==> src/rtl/window_controller.sv <==
// Register-window controller: validates SAVE/RESTORE against the window invalid mask and updates cwp/wim.
// Optional macro WINDOW_TRAP_COUNT_EN adds a saturating 8-bit trap_count output.
module window_controller (
   input  logic       Clk,
   input  logic       Clr,
   input  logic       req_valid,
   input  logic [1:0] req_op,
   input  logic [3:0] req_data,
   output logic       req_ready,
   output logic       done,
   output logic       trap,
   output logic [1:0] trap_type,
   output logic [1:0] cwp,
   output logic [3:0] wim,
   output logic       rf_busy,
   output logic [1:0] fsm_state
`ifdef WINDOW_TRAP_COUNT_EN
   ,
   output logic [7:0] trap_count
`endif
);

   localparam logic [1:0] OP_SAVE    = 2'b00;
   localparam logic [1:0] OP_RESTORE = 2'b01;
   localparam logic [1:0] OP_WRCWP   = 2'b10;
   localparam logic [1:0] OP_WRWIM   = 2'b11;

   localparam logic [1:0] TT_NONE      = 2'b00;
   localparam logic [1:0] TT_OVERFLOW  = 2'b01;
   localparam logic [1:0] TT_UNDERFLOW = 2'b10;

   typedef enum logic [1:0] {
      IDLE   = 2'd0,
      CHECK  = 2'd1,
      UPDATE = 2'd2,
      TRAP   = 2'd3
   } state_e;

   state_e     state;
   state_e     state_next;
   logic [1:0] op_q;
   logic [3:0] data_q;
   logic [1:0] new_cwp;
   logic       is_shift;
   logic       accept;

   // Handshake: a request transfers on a rising edge where req_valid and
   // req_ready are both high; req_ready is high only in IDLE, and req_op /
   // req_data are captured on that edge so the requester may change them
   // immediately afterwards.
   assign accept    = req_valid & req_ready;
   assign fsm_state = state;

   assign is_shift = (op_q == OP_SAVE) || (op_q == OP_RESTORE);

   always_comb begin
      new_cwp = cwp;
      if (op_q == OP_SAVE) begin
         new_cwp = cwp - 2'd1;
      end else if (op_q == OP_RESTORE) begin
         new_cwp = cwp + 2'd1;
      end
   end

   always_comb begin
      state_next = state;
      req_ready  = 1'b0;
      done       = 1'b0;
      trap       = 1'b0;
      rf_busy    = 1'b1;
      case (state)
         IDLE: begin
            req_ready = 1'b1;
            rf_busy   = 1'b0;
            if (req_valid) begin
               state_next = CHECK;
            end
         end
         CHECK: begin
            if (is_shift && wim[new_cwp]) begin
               state_next = TRAP;
            end else begin
               state_next = UPDATE;
            end
         end
         UPDATE: begin
            done       = 1'b1;
            state_next = IDLE;
         end
         TRAP: begin
            trap       = 1'b1;
            state_next = IDLE;
         end
         default: begin
            state_next = IDLE;
         end
      endcase
   end

   always_ff @(posedge Clk) begin
      if (Clr) begin
         state <= IDLE;
      end else begin
         state <= state_next;
      end
   end

   always_ff @(posedge Clk) begin
      if (Clr) begin
         op_q   <= OP_SAVE;
         data_q <= 4'b0000;
      end else if (accept) begin
         op_q   <= req_op;
         data_q <= req_data;
      end
   end

   // cwp cannot move between CHECK and UPDATE, so new_cwp is still valid here.
   always_ff @(posedge Clk) begin
      if (Clr) begin
         cwp <= 2'b00;
         wim <= 4'b0000;
      end else if (state == UPDATE) begin
         case (op_q)
            OP_SAVE, OP_RESTORE: cwp <= new_cwp;
            OP_WRCWP:            cwp <= data_q[1:0];
            OP_WRWIM:            wim <= data_q;
            default:             cwp <= cwp;
         endcase
      end
   end

   always_ff @(posedge Clk) begin
      if (Clr) begin
         trap_type <= TT_NONE;
      end else if (state == TRAP) begin
         trap_type <= (op_q == OP_SAVE) ? TT_OVERFLOW : TT_UNDERFLOW;
      end
   end

`ifdef WINDOW_TRAP_COUNT_EN
   always_ff @(posedge Clk) begin
      if (Clr) begin
         trap_count <= 8'd0;
      end else if ((state == TRAP) && (trap_count != 8'hFF)) begin
         trap_count <= trap_count + 8'd1;
      end
   end
`endif

endmodule

==> config.mk <==
export PLATFORM = asap7
export DESIGN_NAME = window_controller
export DESIGN_NICKNAME = d
export VERILOG_FILES = /design/src/rtl/window_controller.sv
export SDC_FILE = /design/constraint.sdc
export NUM_CORES = 1
export LEC_CHECK = 0
export ABC_AREA = 1
export BUFFER_PORTS_ARGS = -buffer_cell BUFx2_ASAP7_75t_R
export CAP_MARGIN = 40
export CORE_ASPECT_RATIO = 0.75
export CORE_MARGIN = 1.2
export CORE_UTILIZATION = 33
export CORNER = BC
export CTS_CLUSTER_DIAMETER = 25
export DETAILED_ROUTE_END_ITERATION = 10
export MAX_ROUTING_LAYER = M5
export SLEW_MARGIN = 20
export SYNTH_ARGS = -nofsm -noshare
export SYNTH_HDL_FRONTEND = slang
export SYNTH_SLANG_ARGS = --single-unit
==> constraint.sdc <==
# times in ps, capacitances in fF
create_clock -name Clk -period 426 [get_ports Clk]
set_clock_uncertainty 15 [all_clocks]
set_input_delay 63.9 -clock Clk [delete_from_list [all_inputs] [get_ports Clk]]
set_output_delay 63.9 -clock Clk [all_outputs]
set_load 1 [all_outputs]
After elaboration in Yosys (flattened, before gate mapping)
Index checks and enable logic that the tools add are counted.
W data, S select, Z words.

cells by class
  muxes and demuxes = 13
  eq/ne operators = 7
  order comparisons = 1
  reduce and logical (&&, ||, !) cells = 9
  $add $sub $neg = 2
  bitwise gates (word level) = 1

operators with widths
  cell                   number
  $eq A2 B2 Y1 const B   4
  $mux W2                4
  $mux W1                6
  $pmux W2 S3            1
  $eq A2 B1 Y1 const B   2
  $logic_not A2 Y1       2
  $pmux W2 S2            1
  $reduce_and A2 Y1      2
  $reduce_or A2 Y1       2
  $lt A2 B3 Y1 const B   1
  $add A2 B1 Y2 const B  1
  $bmux W1 S2            1
  $ne A2 B2 Y1 const B   1
  $reduce_bool A2 Y1     1
  $sub A2 B1 Y2 const B  1
  $and A1 B1 Y1          1
  $logic_and A1 B1 Y1    1
  $logic_or A1 B1 Y1     1

storage, ports and cells
  word-level logic and storage cells = 39
  input bits = 9
  flip-flop bits (word level) = 16
  output and inout port bits = 14

Depth between registers and ports, before layout
Gate-level depths: netlist (run 1).

  word-level depth = 8
  mapped depth = 8
  gate-level depth less buffers = 7

Worst setup path before layout (run 1)
Ideal clock, no wire load.

  path kind = input port to flip-flop
  start point = in Clr
  end point = reg op_q[0]
  stages = 4
  setup slack = 252.9 ps
  arrival time = 143.0 ps
  required time = 396.0 ps
  setup time = 15.0 ps
  path buffers = 1
  cell sequence = BUFx2 > INVx1 > OA21x2 > OA21x2

RTL lines
  element               RTL line  text
  from (decl)           5         input logic Clr,
  to (signal assigned)  113       op_q <= req_op;
  to (decl)             41        logic [1:0] op_q;

Worst setup path after layout (run 1)
  start point = reg state[1], in the netlist fsm_state[1]
  end point = out done

on the way
  longest elaborated chain between the ends = 2

RTL lines
  element                 RTL line  text
  from (decl)             39        state_e state;
  from (signal assigned)  104       state <= state_next;
  $eq A2 B2 Y1            71        case (state)
  $mux W1                 71
  to (decl)               10        output logic done,

No other way between the ends.

==> results of run 1 <==
[synth_stat cells]
master and count:
AND2x2 3, AND2x4 1, AND3x1 4, AO21x1 2, AOI21x1 9, BUFx2 1
BUFx3 1, BUFx4f 1, BUFx6f 1, DFFHQNx1 16, INVx1 11, INVx2 2
INVx3 2, INVx5 1, NAND2x1 8, NAND2x2 4, NAND3x1 2, NOR2x1 7
OA211x2 5, OA21x2 11, OAI21x1 4, OR4x1 1, XNOR2x2 1, XOR2x2 1
[layout make-up]
class,count,area (um^2),share of cell area
multi-input combinational,63,6.79,0.443
timing repair buffer,22,1.60,0.104
inverter,16,0.846,0.0551
tap,38,1.11,0.0722
clock buffer,4,0.335,0.0218
sequential,16,4.67,0.304
[power breakdown]
group / switching (mW) / internal, mW
clock network: 0.0183 / 0.0152
logic: 0.0140 / 0.0130
registers: 0.00526 / 0.0601
total: 0.0375 / 0.0883
[per-stage QoR]
stage          total power [mW]  std cells
2_1_floorplan            0.0908         99
3_3_place_gp             0.0946        155
3_5_place_dp             0.0950        155
4_1_cts                   0.127        159
5_1_grt                   0.131        159
6_report                  0.126        159
[per-layer routing]
metal  share of wire  global-route usage
M2              0.47              0.0945
M3              0.42              0.0730
M4             0.046              0.0173
M5             0.055              0.0166
M6                 0                   -
M7                 0                   -
[critical path: stages (launching register included)]
cell      delay (ps)
DFFHQNx1          59
INVx3             12
NAND2x2           11
INVx2              8
BUFx2             15
[path summary, 6_finish.rpt]
check / slack (ps) / depth (start not counted) / from / endpoint
worst max-delay path: 208 / 4 / fsm_state[1]$_SDFFE_PP0P_ / done
worst min-delay path: 29 / 2 / Clr / fsm_state[0]$_SDFFE_PP0P_
worst max register to register: 244 / 6 / op_q[1]$_SDFFE_PP0P_ / cwp[1]$_SDFFE_PP0P_
worst min register to register: 32 / 2 / trap_type[0]$_SDFFE_PP0P_ / trap_type[0]$_SDFFE_PP0P_
[registers in the layout, summed over array words and instances (netlist names)]
signal     count
trap_type      2
fsm_state      2
wim            4
data_q         4
op_q           2
cwp            2
[cells by family (layout without fill, tap and decap cells)]
| kind of cell | Yosys count | after routing | share of synthesized area |
|---|---|---|---|
| compound gates | 31 | 31 | 0.267 |
| flops | 16 | 16 | 0.367 |
| xor+xnor | 2 | 2 | 0.0252 |
| simple gates | 30 | 30 | 0.242 |
| buf+inv | 20 | 42 | 0.0997 |
==> impl_metrics.csv, run 1 <==
group,metric,value,unit
status,status,"complete, no violations",
routing,dr.pass1.iters,3,
timing,fin_ws,208,ps
cts,cts.sink_count,16,
worst_setup_path,crit_arrival,139,ps
die,rows,19,
placement,dpl.hpwl,189,um
global_routing,grt_first_pass_wirelength,380,um
synthesis,seq_area_frac_synth,0.367,
worst_setup_path,end_kind,"output port",
routing,drt-m2-wl,104,um
routing,routed-wl-m3,92,um
run,maxCapViolCount,0,
worst_setup_path,crit_path_max_fanout,7,
die,die_h,7.78,um
global_routing,grt_max_degree,12,
timing,min_period,218,ps
die,die_x,9.57,um
synthesis,synth_top_area_cell,"DFFHQNx1",
worst_setup_path,critPathKind,"flop to output port",
timing,timing.final.crit_share,0.512,
cts,htreeDepth,1,
cts,clk_latency,33,ps
cts,postCtsSetupBuffers,0,
routing,drc,0,
layout,nets,131,
synthesis,syn_nets,108,
synthesis,synth_area,12.7,um^2
timing,hold_slack,28.8,ps
timing,max_freq,4.59,GHz
routing,final_antenna_net_count,0,
placement,dpl-instance-area,15.0,um^2
timing,drv_slew,0,
global_routing,grt_pass1_vias,856,
synthesis,synth_area_leaders,"DFFHQNx1 (37%), OA21x2 (8.8%), AOI21x1 (8.2%)",
synthesis,avgSynthCellArea,0.129,um^2
routing,drtIter0Drc,25,
pwr,power_density,8200,mW/mm^2
synthesis,yosys.area.top_type_share,0.367,
cts,cts_hold_buf,0,
worst_hold_path,hold_path.class,"input pin to flop",
cts,numCtsBuffers,3,
routing,vias,823,
timing,final_hold_viol_count,0,
layout,final_util,0.420,
layout,syn2layout_area_growth,20.6,%
pwr,ir_drop,1.81,mV
worst_setup_path,crit_required,347,ps
placement,dp_slack,235,ps
die,start_util,0.348,
layout,design_area,15.4,um^2
synthesis,yosys_warnings,1,
die,core_area,36.6,um^2
cts,cts_buffer_depth,2,
timing,maxSlewHeadroom,0.791,
routing,routed_wl,219,um
pwr,p_leak,9.62,nW
timing,finalSetupViolations,0,
routing,via_per_inst,5.18,
worst_setup_path,crit_path_start_kind,"flop",
layout,fill_cells,195,
cts,tritoncts,"built",
layout,mostFrequentLayoutCells,"BUFx2 (25), DFFHQNx1 (16), INVx1 (11), OA21x2 (11), AOI21x1 (9)",
routing,dr_wl_m4,10,um
global_routing,grt.overflow.total,0,
cts,cts-resized-gates,0,
layout,final_layout_size_suffix_gt1_frac,0.471,
synthesis,synth_seq_cells,16,
synthesis,yosysUniqueCellTypes,24,
cts,cts_root_buf,"BUFx2",
timing,rsz0062_at_grt,"false",
placement,gp_congestion,0.560,
die,ios,23,
cts,clkSlewWorstSetupHoldPaths,21,ps
die,die-area,74.4,um^2
timing,fin_setup_tns,0,ps
placement,portBuffers,22,
routing,wl_per_cell,1.38,um
layout,layout_commonest_cell,"BUFx2",
synthesis,synthCells,99,
timing,max_slew.worst_pin.slew,66.8,ps
global_routing,track_usage,0.0536,
layout,antenna_cells,0,
Note: power is estimated with default switching activity, not from simulation.
==> run 2: changes to the inputs <==
clock period = 199 ps   (was 426 ps; I/O delays follow)
==> run 2 against run 1 <==
- global-route usage increased by 0.077 points
- clock-buffer cell count unchanged
- sequential share of layout area decreased by 1.5 points
- first-iteration DRC count decreased by 40%
- flip-flop and latch count unchanged
- total power increased by 120%
- critical path depth increased by 2
==> impl_metrics.csv, run 2 (same netlist as run 1, synthesis figures left out) <==
group,metric,value,unit
die,core_area,36.6,um^2
die,ios,23,
worst_setup_path,crit_buf_inv,1,
timing,fin_setup_tns,0,ps
worst_hold_path,hold_path.class,"input pin to flop",
timing,fin_ws,20.0,ps
layout,nets,141,
routing,drt-m2-wl,100,um
die,die-area,74.4,um^2
timing,max_freq,5.59,GHz
routing,dr_wl_m4,11,um
global_routing,grt_max_degree,12,
timing,maxSlewHeadroom,0.791,
layout,fill_cells,196,
worst_setup_path,crit_arrival,192,ps
timing,max_slew.worst_pin.slew,66.9,ps
layout,reg_top3,"data_q: 4 flops, wim: 4 flops",
layout,antenna_cells,0,
timing,timing.final.crit_share,0.899,
die,die_h,7.78,um
cts,cts-resized-gates,0,
cts,cts_root_buf,"BUFx2",
placement,dpl-instance-area,15.3,um^2
cts,cts_buffer_depth,2,
cts,numCtsBuffers,3,
cts,htreeDepth,1,
worst_setup_path,critPathMostFrequentCell,"NAND2x2",
global_routing,grt_first_pass_wirelength,390,um
die,rows,19,
routing,routed-wl-m3,95,um
global_routing,grt.overflow.total,0,
global_routing,grt_pass1_vias,900,
placement,portBuffers,22,
worst_setup_path,end_kind,"flop",
routing,vias,884,
cts,tritoncts,"built",
placement,dp_slack,15.6,ps
worst_setup_path,crit_slowest_cell,"DFFHQNx1",
die,die_x,9.57,um
timing,drv_slew,0,
worst_setup_path,crit_path_start_kind,"flop",
pwr,power_density,17100,mW/mm^2
layout,multi_input_area,6.79,um^2
routing,routed_wl,221,um
layout,design_area,16.1,um^2
worst_setup_path,slowest_delay,65,ps
worst_setup_path,crit_family,"flip-flops",
routing,via_per_inst,5.23,
layout,final_layout_size_suffix_gt1_frac,0.511,
timing,rsz0062_at_grt,"false",
routing,drtIter0Drc,15,
layout,syn2layout_area_growth,26.7,%
timing,final_hold_viol_count,0,
worst_setup_path,path_cells,"INVx5 > AOI21x1 > NAND2x2 > NAND2x2 > AND3x1 > OA21x2",
timing,min_period,179,ps
cts,clk_latency,33,ps
cts,postCtsSetupBuffers,0,
routing,drc,0,
routing,wl_per_cell,1.31,um
routing,dr.pass1.iters,2,
worst_setup_path,critPathKind,"flop to flop",
global_routing,track_usage,0.0543,
placement,gp_congestion,0.543,
cts,cts.sink_count,16,
timing,finalSetupViolations,0,
cts,cts_hold_buf,7,
worst_setup_path,crit_required,212,ps
worst_setup_path,crit_path_max_fanout,7,
layout,seqCellArea,4.67,um^2
pwr,p_leak,10.3,nW
cts,clkSlewWorstSetupHoldPaths,22,ps
die,start_util,0.348,
routing,final_antenna_net_count,0,
layout,mostFrequentLayoutCells,"BUFx2 (32), DFFHQNx1 (16), INVx1 (11), OA21x2 (11), AOI21x1 (9)",
status,status,"complete, no violations",
placement,dpl.hpwl,190,um
pwr,ir_drop,4.08,mV
run,maxCapViolCount,0,
layout,layout_commonest_cell,"BUFx2",
-- run 2: changes by cell type in the layout (fill, tap and decap cells not counted), sizes merged --
cell  previous run  this run
BUF             26        36
-- run 2: worst paths after layout --
path                                                start                   endpoint  slack (ps)  cells after the start
worst max-delay path                 op_q[1]$_SDFFE_PP0P_        cwp[1]$_SDFFE_PP0P_          20                      6
worst min-delay path                                  Clr  fsm_state[0]$_SDFFE_PP0P_           6                      3
worst max register to register       op_q[1]$_SDFFE_PP0P_        cwp[1]$_SDFFE_PP0P_          20                      6
worst min register to register  trap_type[0]$_SDFFE_PP0P_  trap_type[0]$_SDFFE_PP0P_          32                      2
-- run 2: routing by layer --
layer | vias up | GRT usage | part of all wire
M7 | - | - | 0
M6 | 0 | - | 0
M5 | 0 | 0.0172 | 0.059
M4 | 16 | 0.0179 | 0.050
M3 | 32 | 0.0743 | 0.43
M2 | 452 | 0.0950 | 0.45
M1 | 384 | - | -
-- run 2: worst register-to-register path, stage by stage (launching register included) --
cell and delay, ps:
DFFHQNx1 65, INVx5 11, AOI21x1 23, NAND2x2 14, NAND2x2 11, AND3x1 19
OA21x2 16
-- run 2: per-stage QoR --
step	hold WS [ps]	std cells	power (mW)	util
global placement	31.1	158	0.205	0.418
finish	5.88	169	0.276	0.441
floorplan	20.4	99	0.194	-
CTS	5.79	169	0.278	0.441
global route	4.83	169	0.286	0.441
detailed placement	31.4	158	0.205	0.418
-- run 2: cell type report --
cell class,count,share of cell area
Inverter,16,0.0524
Timing Repair Buffer,32,0.147
Multi-Input combinational cell,63,0.421
Tap cell,38,0.0687
Clock buffer,4,0.0208
Sequential cell,16,0.289
-- run 2: where the power goes --
part / leakage [nW] / internal (mW) / total [mW] / switching (mW)
clock: 0.217 / 0.0325 / 0.0730 / 0.0405
sequential: 2.61 / 0.129 / 0.137 / 0.00863
combinational: 7.44 / 0.0321 / 0.0657 / 0.0336
total: 10.3 / 0.193 / 0.276 / 0.0828
==> run 3: changes to the inputs <==
clock period = 160 ps   (was 199 ps; I/O delays follow)
==> run 3 against run 2 <==
- the run now ends with setup timing unresolved
- hold slack lost 4.0 ps
- largest cell class unchanged
- cell area grew 14%
- final cell count grew 12%
- register-to-register slack lost 22 ps
==> impl_metrics.csv, run 3 (same netlist as run 1, synthesis figures left out) <==
group,metric,value,unit
layout,mostFrequentLayoutCells,"BUFx2 (34), BUFx3 (14), DFFHQNx1 (12), OA21x2 (11), AOI21x1 (9)",
cts,cts_buffer_depth,2,
worst_hold_path,min_delay_worst_endpoint,"op_q[0]$_SDFFE_PP0P_",
layout,final_util,0.504,
timing,drv_slew,0,
die,die_x,9.57,um
timing,fin_setup_tns,-41.5,ps
routing,vias,934,
layout,nets,161,
routing,routed_wl,241,um
global_routing,grt.overflow.total,0,
cts,tritoncts,"built",
routing,wl_per_cell,1.28,um
layout,syn2layout_area_growth,44.7,%
cts,clkSlewWorstSetupHoldPaths,22,ps
layout,seqCellArea,4.72,um^2
status,violations,"setup timing",
worst_setup_path,rr_worst_depth,7,
layout,fill_cells,203,
routing,final_antenna_net_count,0,
die,ios,23,
worst_setup_path,crit_required,121,ps
placement,gp_congestion,0.530,
global_routing,grt_first_pass_wirelength,412,um
cts,numCtsBuffers,3,
worst_setup_path,rrSetupSlack,-2,ps
die,core_area,36.6,um^2
die,die-area,74.4,um^2
pwr,ir_drop,5.09,mV
cts,htreeDepth,1,
die,rows,19,
timing,hold_slack,1.83,ps
layout,layout_commonest_cell,"BUFx2",
global_routing,grt_max_degree,12,
timing,rsz0062_at_grt,"true",
die,die_h,7.78,um
timing,final_hold_viol_count,0,
placement,dpl.hpwl,199,um
layout,multi_input_area,6.85,um^2
layout,reg_top3,"data_q: 4 flops, wim: 4 flops",
pwr,p_leak,13.0,nW
worst_setup_path,crit_path_start_kind,"flop",
routing,drc,0,
worst_setup_path,crit_path_max_fanout,4,
worst_hold_path,whs_path_depth,3,
worst_setup_path,r2r_end,"cwp[1]$_SDFFE_PP0P_",
pwr,power_density,20300,mW/mm^2
timing,max_slew.worst_pin.slew,45.8,ps
die,start_util,0.348,
placement,portBuffers,22,
timing,min_period,173,ps
worst_hold_path,hp-start,"req_op[0]",
global_routing,grt_pass1_vias,959,
timing,fin_ws,-12.6,ps
timing,maxSlewHeadroom,0.857,
cts,cts.sink_count,16,
cts,clk_latency,32,ps
layout,antenna_cells,0,
worst_setup_path,end_kind,"output port",
timing,max_freq,5.79,GHz
worst_hold_path,hold_path.class,"input pin to flop",
timing,finalSetupViolations,6,
routing,drtIter0Drc,7,
cts,cts_root_buf,"BUFx2",
placement,dp_slack,-5.18,ps
worst_setup_path,crit_arrival,134,ps
worst_setup_path,critPathKind,"flop to output port",
worst_setup_path,r2r_start,"op_q[1]$_SDFFE_PP0P_",
status,status,"finished with violations",
layout,final_layout_size_suffix_gt1_frac,0.623,
routing,via_per_inst,4.94,
global_routing,track_usage,0.0573,
run,maxCapViolCount,0,
timing,timing.final.crit_share,1.08,
routing,dr.pass1.iters,2,
-- run 3: power by group --
part	total [mW]	internal [mW]	leakage [nW]	switching, mW
Combinational	0.112	0.0618	10.1	0.0504
Sequential	0.169	0.161	2.78	0.00858
Clock	0.0918	0.0404	0.217	0.0514
-- run 3: area by class of cell --
cell class | count | area share
multi-input combinational | 63 | 0.372
inverter | 16 | 0.0483
clock buffer | 4 | 0.0182
tap | 38 | 0.0602
sequential | 16 | 0.257
timing repair buffer | 52 | 0.245
-- run 3: routing by layer --
layer  routed length (um)  share of wire  GRT usage  up-vias
M7                      0              0          -        -
M4                     12          0.050     0.0173       16
M5                     15          0.062     0.0172        0
M2                    111           0.46      0.104      463
M3                    103           0.43     0.0769       31
M1                      -              -          -      424
M6                      0              0          -        0
-- run 3: how the worst max path moves through the flow --
stage / startpoint / end / slack (ps) / depth (start not counted)
4_1_cts: fsm_state[1]$_SDFFE_PP0P_ / rf_busy / -13 / 4
5_1_grt: fsm_state[1]$_SDFFE_PP0P_ / rf_busy / -18 / 4
6_report: fsm_state[1]$_SDFFE_PP0P_ / rf_busy / -13 / 4
3_3_place_gp: op_q[1]$_SDFFE_PP0P_ / cwp[1]$_SDFFE_PP0P_ / -3 / 7
3_5_place_dp: cwp[0]$_SDFFE_PP0P_ / fsm_state[0]$_SDFFE_PP0P_ / -5 / 7
2_1_floorplan: op_q[1]$_SDFFE_PP0P_ / cwp[1]$_SDFFE_PP0P_ / -3 / 7
-- run 3: stage by stage --
stage	instance area, um^2	std cells	power (mW)
after floorplan	12.8	99	0.244
after global placement	16.5	170	0.272
after detailed placement	16.5	170	0.273
after CTS	18.1	187	0.371
after global routing	18.4	189	0.385
final	18.4	189	0.373
-- run 3: critical path, cell delays in order, from the launching register on --
cell and delay (ps):
DFFHQNx2 53, BUFx6f 18, AND2x4 13, INVx2 4
BUFx3 11
-- run 3: timing repair --
action,CTS,global route
pin swaps,0,2
setup buffers,2,1
hold buffers,12,0
cloned,0,1
gates resized for setup,9,4
setup endpoints to repair,8,12
hold endpoints to repair,8,0
